--- config.mk ---
export PLATFORM = asap7
export DESIGN_NAME = io_handshake_ctrl
export DESIGN_NICKNAME = d
export VERILOG_FILES = /design/src/rtl/io_pkg.sv /design/src/rtl/button_debounce.sv /design/src/rtl/io_handshake_ctrl.sv
export SDC_FILE = /design/constraint.sdc
export NUM_CORES = 1
export LEC_CHECK = 0
export ABC_AREA = 0
export BUFFER_PORTS_ARGS = -buffer_cell BUFx4_ASAP7_75t_R
export CAP_MARGIN = 0
export CELL_PAD_IN_SITES_DETAIL_PLACEMENT = 1
export CELL_PAD_IN_SITES_GLOBAL_PLACEMENT = 1
export CORE_UTILIZATION = 42
export CORNER = TC
export CTS_CLUSTER_SIZE = 30
export DETAILED_ROUTE_END_ITERATION = 10
export PLACE_DENSITY = 0.95
export SLEW_MARGIN = 5
export SYNTH_ARGS = -nofsm -noshare
export SYNTH_HDL_FRONTEND = slang
export SYNTH_HIERARCHICAL = 1
export SYNTH_MINIMUM_KEEP_SIZE = 0
export SYNTH_SLANG_ARGS = --single-unit
--- constraint.sdc ---
# times in ps, capacitances in fF
create_clock -name CLK -period 420 [get_ports CLK]
set_input_delay 84 -clock CLK [delete_from_list [all_inputs] [get_ports CLK]]
set_output_delay 84 -clock CLK [all_outputs]
set_load 10 [all_outputs]
--- src/rtl/io_pkg.sv ---
// Shared types and defaults for the user I/O handshake controller.
// Imported by the debouncer and the top-level FSM.
package io_pkg;

  localparam int DEF_DEBOUNCE_CYCLES = 5;
  localparam int DEF_SW_W = 16;

  typedef enum logic [1:0] {
    IDLE     = 2'd0,
    WAIT_IN  = 2'd1,
    WAIT_OUT = 2'd2,
    RELEASE  = 2'd3
  } io_state_t;

endpackage

--- src/rtl/button_debounce.sv ---
// Operator button conditioning: 2-flop synchronizer, stability counter,
// debounced level and a one-cycle pulse on its rising edge.
module button_debounce
  import io_pkg::*;
#(
  parameter int DEBOUNCE_CYCLES = DEF_DEBOUNCE_CYCLES
) (
  input  logic CLK,
  input  logic reset,
  input  logic button,
  output logic btn_db,
  output logic press
);

  localparam int CW = $clog2(DEBOUNCE_CYCLES + 1);
  localparam logic [CW-1:0] LAST = CW'(DEBOUNCE_CYCLES - 1);
  localparam logic [CW-1:0] ONE = CW'(1);

  logic [1:0]    r_sync;
  logic [CW-1:0] r_cnt;
  logic          r_btn_db;
  logic          r_press;
  logic          w_diff;
  logic          w_done;

  assign w_diff = r_sync[1] ^ r_btn_db;
  assign w_done = w_diff && (r_cnt == LAST);

  // Any sample matching the current level restarts the count.
  always_ff @(posedge CLK or negedge reset) begin
    if (!reset) begin
      r_sync   <= '0;
      r_cnt    <= '0;
      r_btn_db <= 1'b0;
      r_press  <= 1'b0;
    end else begin
      r_sync  <= {r_sync[0], button};
      r_press <= w_done & ~r_btn_db;
      if (w_done) begin
        r_btn_db <= ~r_btn_db;
        r_cnt    <= '0;
      end else if (w_diff) begin
        r_cnt <= r_cnt + ONE;
      end else begin
        r_cnt <= '0;
      end
    end
  end

  assign btn_db = r_btn_db;
  assign press  = r_press;

endmodule

--- src/rtl/io_handshake_ctrl.sv ---
// IN/OUT handshake FSM: stalls the PC via flags until an operator press,
// then captures switches or keeps the display and pulses insert.
module io_handshake_ctrl
  import io_pkg::*;
#(
  parameter int DATA_W = 32,
  parameter int SW_W = DEF_SW_W,
  parameter int DEBOUNCE_CYCLES = DEF_DEBOUNCE_CYCLES
) (
  input  logic              CLK,
  input  logic              reset,
  input  logic              is_in,
  input  logic              is_out,
  input  logic [DATA_W-1:0] out_data,
  input  logic [SW_W-1:0]   switches,
  input  logic              button,
  output logic              input_flag,
  output logic              output_flag,
  output logic              insert,
  output logic [DATA_W-1:0] in_data,
  output logic [DATA_W-1:0] display,
  output logic              in_valid
);

  io_state_t         r_state;
  io_state_t         w_state_nxt;
  logic              r_in_flag;
  logic              r_out_flag;
  logic              r_insert;
  logic              r_in_valid;
  logic [DATA_W-1:0] r_in_data;
  logic [DATA_W-1:0] r_display;
  logic              w_in_flag_nxt;
  logic              w_out_flag_nxt;
  logic              w_insert_nxt;
  logic              w_in_valid_nxt;
  logic [DATA_W-1:0] w_in_data_nxt;
  logic [DATA_W-1:0] w_display_nxt;
  logic              w_btn_db;
  logic              w_press;

  button_debounce #(
    .DEBOUNCE_CYCLES(DEBOUNCE_CYCLES)
  ) u_debounce (
    .CLK   (CLK),
    .reset (reset),
    .button(button),
    .btn_db(w_btn_db),
    .press (w_press)
  );

  always_ff @(posedge CLK or negedge reset) begin
    if (!reset) begin
      r_state    <= IDLE;
      r_in_flag  <= 1'b0;
      r_out_flag <= 1'b0;
      r_insert   <= 1'b0;
      r_in_valid <= 1'b0;
      r_in_data  <= '0;
      r_display  <= '0;
    end else begin
      r_state    <= w_state_nxt;
      r_in_flag  <= w_in_flag_nxt;
      r_out_flag <= w_out_flag_nxt;
      r_insert   <= w_insert_nxt;
      r_in_valid <= w_in_valid_nxt;
      r_in_data  <= w_in_data_nxt;
      r_display  <= w_display_nxt;
    end
  end

  // Flags survive the insert cycle and drop on leaving it, so the
  // PC always sees insert together with its own flag.
  always_comb begin
    w_state_nxt    = r_state;
    w_in_flag_nxt  = r_in_flag;
    w_out_flag_nxt = r_out_flag;
    w_insert_nxt   = 1'b0;
    w_in_valid_nxt = 1'b0;
    w_in_data_nxt  = r_in_data;
    w_display_nxt  = r_display;
    unique case (r_state)
      IDLE: begin
        if (is_in) begin
          w_state_nxt   = WAIT_IN;
          w_in_flag_nxt = 1'b1;
        end else if (is_out) begin
          w_state_nxt    = WAIT_OUT;
          w_out_flag_nxt = 1'b1;
          w_display_nxt  = out_data;
        end
      end
      WAIT_IN: begin
        if (w_press) begin
          w_state_nxt    = RELEASE;
          w_insert_nxt   = 1'b1;
          w_in_valid_nxt = 1'b1;
          w_in_data_nxt  = DATA_W'(switches);
        end
      end
      WAIT_OUT: begin
        if (w_press) begin
          w_state_nxt  = RELEASE;
          w_insert_nxt = 1'b1;
        end
      end
      RELEASE: begin
        w_in_flag_nxt  = 1'b0;
        w_out_flag_nxt = 1'b0;
        if (!w_btn_db) w_state_nxt = IDLE;
      end
      default: w_state_nxt = IDLE;
    endcase
  end

  assign input_flag  = r_in_flag;
  assign output_flag = r_out_flag;
  assign insert      = r_insert;
  assign in_valid    = r_in_valid;
  assign in_data     = r_in_data;
  assign display     = r_display;

endmodule

Word level (Yosys, flattened, before mapping)
Cells that the tools add are included.

storage, ports and cells
  output and inout port bits = 68
  flip-flop bits (word level) = 61
  input port bits = 53

cells by class
  add/sub/neg operators = 1
  bitwise operators = 4
  equal/unequal tests = 10
  reductions and logical operators = 9
  muxes and demuxes = 15

operators with widths
  cell                 number
  $reduce_and 3->1     3
  $mux 2               4
  $ne 2x2->1 const B   4
  $mux 1               6
  $mux 3               2
  $pmux 2 s3           1
  $eq 2x2->1 const B   2
  $pmux 1 s2           2
  $reduce_and 2->1     2
  $add 3x1->3 const B  1
  $eq 3x3->1 const B   1
  $ne 3x3->1 const B   1
  $eq 2x1->1 const B   1
  $logic_not 2->1      1
  $ne 2x1->1 const B   1
  $not 1->1            2
  $reduce_bool 2->1    1
  $reduce_or 2->1      1
  $and 1x1->1          1
  $logic_and 1x1->1    1
  $xor 1x1->1          1

Depth between registers and ports, before layout
Gate-level depths: netlist of the first run.

  word-level depth = 4
  mapped depth = 5

Hierarchy
The synthesis of the first run kept the hierarchy.

modules (own cells, without submodules)
  module             times used  area an instance (µm²)  seq. area each (µm²)  cells each
  io_handshake_ctrl  1           37.252                  20.470                264
  button_debounce    1           4.330                   2.654                 26

Worst setup path before layout of the first run
Ideal clock, no wire load.

  kind = register to register
  start point = register r_state[0]
  end point = register r_in_data[10], in the netlist in_data[10]
  cell stages (with the launch flop) = 6
  path slack = 208.8 ps
  path buffers = 2
  clock period less this slack = 211.2 ps
  arrival = 190.7 ps
  setup time = 20.4 ps
  cells stage by stage = DFFASRHQNx1 INVx1 BUFx3 BUFx4f AND4x1 AO21x1

between the ends
  word-level cells in the longest chain between the ends = 2

RTL lines
  item                               line                     RTL
  start, declared                    io_handshake_ctrl.sv:25  io_state_t r_state;
  start signal, assigned             io_handshake_ctrl.sv:62  r_state <= w_state_nxt;
  $eq 2x1->1                         io_handshake_ctrl.sv:82  unique case (r_state)
  $reduce_and 2->1 (no source line)  n/a
  end signal, assigned               io_handshake_ctrl.sv:67  r_in_data <= w_in_data_nxt;
  end, declared                      io_handshake_ctrl.sv:31  logic [DATA_W-1:0] r_in_data;

Every way passes these cells.
A chain may end at the register's enable or synchronous reset.

Worst setup path in the final report of the first run
  start point = register r_state[1]
  end point = register r_display[5], in the netlist display[5]

between the ends
  word-level cells in the longest chain between the ends = 2

RTL lines
  item                               line                     RTL
  $logic_not 2->1                    io_handshake_ctrl.sv:82
  $reduce_and 3->1 (no source line)  n/a
  end signal, assigned               io_handshake_ctrl.sv:68  r_display <= w_display_nxt;
  end, declared                      io_handshake_ctrl.sv:32  logic [DATA_W-1:0] r_display;

Every way passes these cells.

==> results of run 1 <==
-- registers in the layout, indices dropped and copies added (netlist names) --
register,cells
u_debounce/press,1
in_data,16
u_debounce/r_sync,2
display,32
insert,1
in_valid,1
input_flag,1
u_debounce/r_cnt,3
u_debounce/btn_db,1
output_flag,1
r_state,2
-- final cells by class --
cell class / count / area [sq um] / share of cell area (%)
Tie cell: 77 / 3.37 / 5.97
Clock inverter: 2 / 0.190 / 0.336
Clock buffer: 12 / 1.24 / 2.20
Timing Repair Buffer: 107 / 10.9 / 19.3
Sequential cell: 61 / 23.1 / 41.0
Tap cell: 72 / 2.10 / 3.72
Inverter: 67 / 3.00 / 5.33
Multi-Input combinational cell: 124 / 12.5 / 22.1
-- critical path: cells and delay by family (launching register included) --
family | cells | cell delay (ps)
DFF | 1 | 100
and+or+nand+nor | 1 | 92
AOI/OAI and AO/OA | 1 | 45
buffers and inverters | 1 | 23
-- final timing paths --
| check | from | end | slack [ps] |
|---|---|---|---|
| min in group asynchronous | reset | display[21] | 35 |
| hold reg to reg | u_debounce/r_sync[0] | u_debounce/r_sync[1] | 46 |
| hold / removal | button | u_debounce/r_sync[0] | 28 |
| max in group asynchronous | reset | display[7] | 331 |
| setup / recovery | r_state[1] | display[5] | 143 |
| setup reg to reg | r_state[1] | display[5] | 143 |
-- placed cells by master, fill, tap and decap left out, types with 4 or more instances in the layout --
cell type,synthesis,layout
AND2x2,4,4
AND4x1,48,48
AO21x1,25,25
AO21x2,27,27
BUFx2,29,9
BUFx4,0,104
DFFASRHQNx1,61,61
INVx1,63,63
TIEHIx1,2,61
TIELOx1,1,16
XOR2x2,4,4
-- kinds of logic (layout without fill, tap and decap cells) --
logic type,after synthesis,count (layout)
AO/OA/AOI/OAI,60,60
XOR/XNOR,4,4
buffers and inverters,102,188
flip-flops,61,61
other,3,77
AND/OR/NAND/NOR,60,60
-- synthesized netlist by cell type --
master,n,area (sq um)
AOI21x1,2,0.233
BUFx4f,1,0.117
OR4x2,1,0.117
AND3x1,1,0.0875
INVx3,1,0.0729
AO21x2,27,2.76
NAND2x1,1,0.0875
TIEHIx1,2,0.0875
OA211x2,3,0.350
OR3x1,2,0.175
BUFx2,29,2.11
INVx1,63,2.76
AND2x2,4,0.350
DFFASRHQNx1,61,23.1
XOR2x2,4,0.642
TIELOx1,1,0.0437
AND4x1,48,4.90
OA21x2,3,0.306
AND3x2,1,0.102
INVx2,3,0.175
OR4x1,1,0.102
AO21x1,25,2.19
BUFx6f,3,0.437
OR2x2,1,0.0875
BUFx3,2,0.175
-- through the flow --
stage               hold slack (ps)  std cells  total power [W]  setup slack (ps)  utilization (%)
floorplan                      46.6        364         0.000675               209                -
global placement               46.7        508         0.000801               124             57.2
detailed placement             47.5        508         0.000808               122             57.2
CTS                            25.3        522         0.000919               147             58.7
global route                   20.4        522         0.000941               137             58.7
finish                         27.7        522         0.000914               143             58.7
-- report_power, final --
group	internal [W]	switching, W	leakage [nW]	total (W)
clock network	0.0000518	0.0000612	1.70	0.000113
logic	0.000187	0.000340	28.6	0.000528
registers	0.000241	0.0000320	9.98	0.000273
-- metal layers --
metal | track usage [%] | up-vias | part of all wire (%)
M6 | 0 | 0 | 0
M5 | 4.68 | 0 | 9.3
M2 | 17.0 | 1645 | 32
M4 | 2.70 | 81 | 10
M1 | - | 1170 | -
M7 | 0 | - | 0
M3 | 17.2 | 217 | 48
==> results.json, run 1 <==
{
  "final_cell_area_sq_um": 56.4,
  "synth_cell_types": 25,
  "h-tree-depth": 3,
  "place_area_sq_um": 55.0,
  "wl_m3_um": 458,
  "clock_latency_ps": 61,
  "arrival_ps": 332,
  "wl_m2_um": 312,
  "criticalPathCategory": "register to register",
  "grt_usage_pct": 8.43,
  "fp-row-count": 36,
  "dp_hpwl_um": 720,
  "cts_buffers": 9,
  "rsz0062_at_grt": "no",
  "first_global_vias": 3185,
  "cp.required_ps": 475,
  "clkSlewWorstSetupHoldPaths_ps": 31,
  "slew_headroom_pct": 50.3,
  "post_cts_resized": 0,
  "ir_drop_mv": 5.58,
  "post-cts-setup-buffers": 0,
  "worst_pin_slew_ps": 159,
  "start_util_pct": 43.3,
  "yosysSeqAreaShare_pct": 55.6,
  "grt_max_degree": 62,
  "gp_congestion": 0.529,
  "synth_xor_area_share_pct": 1.54,
  "dr.pass1.iters": 4,
  "finClkSkew_ps": 5.08,
  "final.fill_count": 726,
  "startpoint_type": "register",
  "cp_max_fo": 33,
  "slew_viol_final": 0,
  "area_growth_pct": 35.6,
  "drive_gt1_share_pct": 37.6,
  "syn_avg_cell_area_sq_um": 0.143,
  "io_pins": 121,
  "clockBufferDepth": 2,
  "syn_inst": 290,
  "wire_per_inst_um": 1.84,
  "via_per_inst": 5.96,
  "power_density_nw_per_um2": 16200,
  "clkSinkCount": 61,
  "synthesis.area_sq_um": 41.6,
  "wl_um": 961,
  "yosys.area_share.simple_pct": 14.4,
  "die_y_um": 12.0,
  "portBuffers": 104,
  "finalCritPeriodShare_pct": 65.9,
  "drt-initial-drc-count": 129,
  "dr_wl_m4_um": 100,
  "nNetsFinal": 500,
  "grt_pass1_wl_um": 1500,
  "cp_cell_sequence": "INVx3, OR4x2, AO21x2",
  "synth_comb_area_leader": "simple AND/OR/NAND/NOR gates",
  "synth_fa_ha_area_share_pct": 0,
  "ys_seq_elements": 61,
  "timing.setup.tns_ps": 0,
  "whs_path_depth": 1,
  "hold_violations": 0,
  "cts_hold_buffers": 0,
  "yosysWarnings": 33,
  "period_needed_ps": 277,
  "die_x_um": 12.0,
  "detail-route-antenna-nets": 0,
  "r2r_cells": 3,
  "end_kind": "register",
  "antenna_cells": 0,
  "drcViolationCount": 0,
  "cts_root_buf": "BUFx2",
  "cpPeakStageDelay_ps": 100,
  "dieArea_sq_um": 143,
  "synth-compound-area-share_pct": 14.0,
  "min_path_type": "input pin to register",
  "gr-total-overflow": 0,
  "clock.fmax_mhz": 3610,
  "crit_slowest_cell": "DFFASRHQNx1",
  "drv_cap": 0,
  "cts_tree": "built",
  "outcome": "finished, final reports clean",
  "coreArea_sq_um": 96.1,
  "setup_viol": 0,
  "power.leakage_nw": 40.3,
  "vias": 3113
}
Note: power is estimated with default switching activity, not from simulation.
==> run 2, diff against run 1 <==
--- a/config.mk
+++ b/config.mk
@@ -10,11 +10,11 @@
 export CAP_MARGIN = 0
 export CELL_PAD_IN_SITES_DETAIL_PLACEMENT = 1
 export CELL_PAD_IN_SITES_GLOBAL_PLACEMENT = 1
-export CORE_UTILIZATION = 42
+export CORE_UTILIZATION = 35
 export CORNER = TC
 export CTS_CLUSTER_SIZE = 30
 export DETAILED_ROUTE_END_ITERATION = 10
-export PLACE_DENSITY = 0.95
+export PLACE_DENSITY = 0.86
 export SLEW_MARGIN = 5
 export SYNTH_ARGS = -nofsm -noshare
 export SYNTH_HDL_FRONTEND = slang
==> constraint.sdc (replaced) <==
# times in ps, capacitances in fF
create_clock -name CLK -period 245 [get_ports CLK]
set_input_delay 49 -clock CLK [delete_from_list [all_inputs] [get_ports CLK]]
set_output_delay 49 -clock CLK [all_outputs]
set_load 10 [all_outputs]
==> run 2 against run 1 <==
  * Worst setup slack worse by 130 ps
  * Sequential power up 69%
  * Count of clock-buffer cells in the layout up 4
  * Utilization down 9.2 points
  * Via count up 2.6%
  * Clock skew down 2.0 ps
  * Die area up 17%
  * Critical path type is now register to primary output
  * Largest cell class unchanged
==> results.json, run 2 (synthesized netlist as in run 1, its figures left out) <==
{
  "outcome": "finished, final reports clean",
  "first_global_vias": 3223,
  "worstSetupEndpoint": "display[7]",
  "stdcell_count": 541,
  "r2r_cells": 4,
  "cts_root_buf": "BUFx4",
  "period_needed_ps": 230,
  "worst_pin_slew_ps": 144,
  "clkSlewWorstSetupHoldPaths_ps": 19,
  "placedCellCount": 524,
  "timing.setup.tns_ps": 0,
  "finClkSkew_ps": 3.10,
  "largest_reg_flops": 32,
  "whs_path_depth": 2,
  "reg2reg_from": "r_state[1]",
  "gp_congestion": 0.541,
  "wl_um": 973,
  "fp-row-count": 40,
  "die_x_um": 12.9,
  "setup_ws_ps": 14.9,
  "dieArea_sq_um": 166,
  "pre_cts_ws_ps": 29.2,
  "grt_usage_pct": 7.16,
  "hold_violations": 0,
  "area_growth_pct": 39.4,
  "detail-route-antenna-nets": 0,
  "wire_per_inst_um": 1.80,
  "cts_buffers": 9,
  "drive_gt1_share_pct": 39.0,
  "rsz0062_at_grt": "no",
  "vias": 3195,
  "startpoint": "display[7]",
  "nNetsFinal": 509,
  "clock_latency_ps": 59,
  "rrSetupSlack_ps": 28,
  "cp_max_fo": 2,
  "ir_drop_mv": 16.5,
  "slew_headroom_pct": 54.9,
  "cts_tree": "built",
  "clock.fmax_mhz": 4350,
  "die_y_um": 12.9,
  "arrival_ps": 181,
  "layout_commonest_cell": "BUFx4",
  "grt_pass1_wl_um": 1520,
  "final_cell_area_sq_um": 58.0,
  "place_area_sq_um": 56.1,
  "drcViolationCount": 0,
  "startpoint_type": "register",
  "portBuffers": 104,
  "drt-initial-drc-count": 77,
  "io_pins": 121,
  "post_cts_resized": 0,
  "drv_cap": 0,
  "gr-total-overflow": 0,
  "clockBufferDepth": 2,
  "clkSinkCount": 61,
  "via_per_inst": 5.91,
  "grt_max_degree": 62,
  "finalCritPeriodShare_pct": 93.9,
  "antenna_cells": 0,
  "whs_ps": 13.7,
  "cp.required_ps": 196,
  "start_util_pct": 35.5,
  "dp_hpwl_um": 739,
  "criticalPathCategory": "register to primary output",
  "min_path_type": "input pin to register",
  "slew_viol_final": 0,
  "coreArea_sq_um": 117,
  "power.leakage_nw": 42.5,
  "setup_viol": 0,
  "end_kind": "primary output",
  "layout_common_cells": "113 x BUFx4, 63 x INVx1, 61 x DFFASRHQNx1, 61 x TIEHIx1, 48 x AND4x1",
  "r2r-end": "display[3]",
  "dr.pass1.iters": 3,
  "power_density_nw_per_um2": 28000,
  "h-tree-depth": 3
}
==> run 2: layout make-up <==
cell class              instances  area [sq um]
clock buffers                  16          1.84
fillers                       808          59.3
inverters                      67          3.00
multi-input cells             124          12.5
flip-flops and latches         61          23.1
well taps                      80          2.33
tie cells                      77          3.37
repair buffers                116          11.8
==> run 2: worst min path at each step <==
stage,endpoint,startpoint,slack (ps)
2_1_floorplan,display[0],reset,28
3_3_place_gp,u_debounce/r_sync[1],u_debounce/r_sync[0],47
3_5_place_dp,u_debounce/r_sync[1],u_debounce/r_sync[0],47
4_1_cts,u_debounce/r_sync[0],button,11
5_1_grt,u_debounce/r_sync[0],button,8
6_report,u_debounce/r_sync[0],button,14
==> run 2: power breakdown <==
part           switching, W  total, W  internal [W]
Clock             0.0000972  0.000229      0.000132
Sequential        0.0000472  0.000462      0.000415
Combinational      0.000596  0.000930      0.000334
Total              0.000740   0.00162      0.000881
==> run 2: repair_timing <==
action	in CTS	in global routing
hold endpoints to repair	1	0
setup buffers	0	0
hold buffers	1	0
==> run 2: through the flow <==
stage,power (W),util [%]
2_1_floorplan,0.00116,-
3_3_place_gp,0.00139,47.8
3_5_place_dp,0.00140,47.8
4_1_cts,0.00163,49.5
5_1_grt,0.00167,49.5
6_report,0.00162,49.5
==> run 2: routing by layer <==
| layer | track usage (%) | routed length, um | part of all wire [%] | vias to the layer above |
|---|---|---|---|---|
| M2 | 14.2 | 335 | 34 | 1711 |
| M6 | 0 | 0 | 0 | 0 |
| M4 | 3.13 | 97 | 10 | 92 |
| M1 | - | - | - | 1190 |
| M3 | 14.3 | 462 | 47 | 200 |
| M7 | 0 | 0 | 0 | - |
| M5 | 3.85 | 78 | 8.0 | 2 |
==> run 2: worst max-delay path, stage by stage (launching register included) <==
cell	delay [ps]
DFFASRHQNx1	69
INVx1	15
BUFx4	36
==> run 3, diff against run 2 <==
--- a/config.mk
+++ b/config.mk
@@ -5,16 +5,16 @@
 export SDC_FILE = /design/constraint.sdc
 export NUM_CORES = 1
 export LEC_CHECK = 0
-export ABC_AREA = 0
+export ABC_AREA = 1
 export BUFFER_PORTS_ARGS = -buffer_cell BUFx4_ASAP7_75t_R
 export CAP_MARGIN = 0
 export CELL_PAD_IN_SITES_DETAIL_PLACEMENT = 1
 export CELL_PAD_IN_SITES_GLOBAL_PLACEMENT = 1
-export CORE_UTILIZATION = 35
+export CORE_UTILIZATION = 36
 export CORNER = TC
 export CTS_CLUSTER_SIZE = 30
 export DETAILED_ROUTE_END_ITERATION = 10
-export PLACE_DENSITY = 0.86
+export PLACE_DENSITY = 0.87
 export SLEW_MARGIN = 5
 export SYNTH_ARGS = -nofsm -noshare
 export SYNTH_HDL_FRONTEND = slang
==> run 3 against run 2 <==
  * Utilization rose by 1.4 points
  * Register-to-register slack worse by 12 ps
  * Largest cell class unchanged
  * Die area increased by 0.99%
  * Via count is 9.9% lower
  * Clock skew decreased by 0.20 ps
  * Largest power group unchanged
  * First-iteration DRC count decreased by 39%
  * Global-route usage is 0.48 points lower
  * Non-clock buffer count is 1 lower
  * Sequential cell count unchanged
==> results.json, run 3 <==
{
  "dr_wl_m4_um": 86,
  "startpoint_type": "register",
  "power_density_nw_per_um2": 30400,
  "clockBufferDepth": 2,
  "drive_gt1_share_pct": 33.7,
  "drv_cap": 0,
  "area_growth_pct": 38.5,
  "drt-initial-drc-count": 47,
  "syn_inst": 292,
  "synthTopCellsByCount": "61 x DFFASRHQNx1, 61 x INVx1, 54 x NAND2x1",
  "dieArea_sq_um": 168,
  "grt_usage_pct": 6.69,
  "rsz0062_at_grt": "no",
  "clkSinkCount": 61,
  "wire_per_inst_um": 1.60,
  "drcViolationCount": 0,
  "slew_viol_final": 0,
  "synthesis.area_sq_um": 43.3,
  "cp_max_fo": 2,
  "cp.required_ps": 196,
  "antenna_cells": 0,
  "ir_drop_mv": 11.0,
  "crit_family": "flip-flops",
  "yosysSeqAreaShare_pct": 53.4,
  "io_pins": 121,
  "setup_ws_ps": 15.2,
  "min_path_type": "input pin to register",
  "outcome": "finished, final reports clean",
  "yosys.area_share.simple_pct": 16.4,
  "nNetsFinal": 517,
  "detail-route-antenna-nets": 0,
  "synth_comb_area_leader": "simple AND/OR/NAND/NOR gates",
  "portBuffers": 104,
  "gr-total-overflow": 0,
  "fp-row-count": 40,
  "end_kind": "primary output",
  "syn_avg_cell_area_sq_um": 0.148,
  "wl_m2_um": 308,
  "cts_tree": "built",
  "synth_top_area_share_pct": 53.4,
  "clkSlewWorstSetupHoldPaths_ps": 20,
  "slew_headroom_pct": 54.1,
  "yosysWarnings": 33,
  "dr.pass1.iters": 2,
  "vias": 2879,
  "synth_cell_types": 27,
  "period_needed_ps": 230,
  "dp_hpwl_um": 711,
  "grt_max_degree": 62,
  "cts_buffers": 9,
  "whs_ps": 11.8,
  "synth_fa_ha_area_share_pct": 0,
  "power.clock.fraction_pct": 15.5,
  "p_switching_w": 0.000860,
  "clock_latency_ps": 60,
  "switching_share_pct": 47.2,
  "first_global_vias": 3036,
  "timing.setup.tns_ps": 0,
  "worst_pin_slew_ps": 147,
  "clock.fmax_mhz": 4350,
  "gp_congestion": 0.549,
  "via_per_inst": 5.24,
  "finalPower_w": 0.00182,
  "finalCritPeriodShare_pct": 93.8,
  "post_cts_resized": 0,
  "pwr-share-seq_pct": 30.1,
  "ys_seq_elements": 61,
  "synth_ff_type": "DFFASRHQNx1",
  "synth_xor_area_share_pct": 0.775,
  "cp_cell_sequence": "INVx1, BUFx4",
  "setup_viol": 0,
  "pre_cts_ws_ps": 18.6,
  "layout_commonest_cell": "BUFx4",
  "synth-compound-area-share_pct": 15.3,
  "finClkSkew_ps": 2.90,
  "combPwrFrac_pct": 54.4,
  "wl_m3_um": 421,
  "h-tree-depth": 3,
  "rrSetupSlack_ps": 16,
  "ys_async_sr_fraction_pct": 100,
  "power.leakage_nw": 44.0,
  "die_y_um": 13.0,
  "cts_root_buf": "BUFx4",
  "netlist.top_cell.by_area": "DFFASRHQNx1",
  "die_x_um": 13.0,
  "arrival_ps": 181,
  "start_util_pct": 36.7,
  "criticalPathCategory": "register to primary output",
  "hold_violations": 0,
  "largest_reg_flops": 32,
  "wl_um": 877,
  "post-cts-setup-buffers": 0,
  "layout_common_cells": "113 x BUFx4, 61 x INVx1, 61 x DFFASRHQNx1, 61 x TIEHIx1, 54 x NAND2x1",
  "grt_pass1_wl_um": 1410,
  "crit_slowest_cell": "DFFASRHQNx1",
  "critPathBufInv": 2,
  "synth_area_leaders": "DFFASRHQNx1 53%, NAND2x1 11%, OAI21x1 9.4%",
  "p_int_w": 0.000961,
  "coreArea_sq_um": 118,
  "cpPeakStageDelay_ps": 70
}
## run 3: repair_timing
item	CTS	global route
endpoints found under the setup margin	0	0
hold buffers	1	0
endpoints found under the hold margin	1	0
## run 3: cells by family (layout without fill, tap and decap cells)
logic type | Yosys count | count (layout)
buf+inv | 94 | 197
simple gates | 73 | 73
xor+xnor | 2 | 2
flops | 61 | 61
compound gates | 59 | 59
other cells | 3 | 77
## run 3: layer usage
metal  up-vias  part of all wire, %  GRT usage, %
M7           -                    0             0
M6           0                    0             0
M5           0                  7.0          3.76
M4          75                  9.8          2.68
M3         169                   48          12.9
M2        1520                   35          13.8
M1        1115                    -             -
## run 3: cell type report
| type | count | area [sq um] |
|---|---|---|
| timing repair buffer | 115 | 11.8 |
| sequential | 61 | 23.1 |
| tie | 77 | 3.37 |
| fill | 823 | 57.9 |
| multi-input combinational | 134 | 14.1 |
| tap | 80 | 2.33 |
| clock buffer | 16 | 2.29 |
| inverter | 66 | 2.96 |
## run 3: final timing paths
kind / start / end / cells after the start
setup / recovery: display[10] / display[10] / 2
hold / removal: button / u_debounce/r_sync[0] / 2
setup reg to reg: r_state[1] / in_data[7] / 6
hold reg to reg: u_debounce/r_sync[0] / u_debounce/r_sync[1] / 1
max in group asynchronous: reset / display[10] / 1
min in group asynchronous: reset / display[4] / 1
## run 3: per-stage QoR
| step | instance area (sq um) | instances | utilization [%] |
|---|---|---|---|
| 3_5_place_dp | 57.6 | 532 | 48.9 |
| 6_report | 59.9 | 549 | 50.9 |
| 4_1_cts | 59.9 | 549 | 50.9 |
| 5_1_grt | 59.9 | 549 | 50.9 |
| 3_3_place_gp | 57.6 | 532 | 48.9 |
| 2_1_floorplan | 46.5 | 366 | - |
## run 3: power groups by stage
stage / clock network (W) / logic [W] / registers, W
floorplan: 0 / 0.000744 / 0.000544
global placement: 0 / 0.000986 / 0.000555
detailed placement: 0 / 0.000999 / 0.000557
CTS: 0.000287 / 0.00100 / 0.000550
global route: 0.000297 / 0.00103 / 0.000559
finish: 0.000282 / 0.000990 / 0.000548
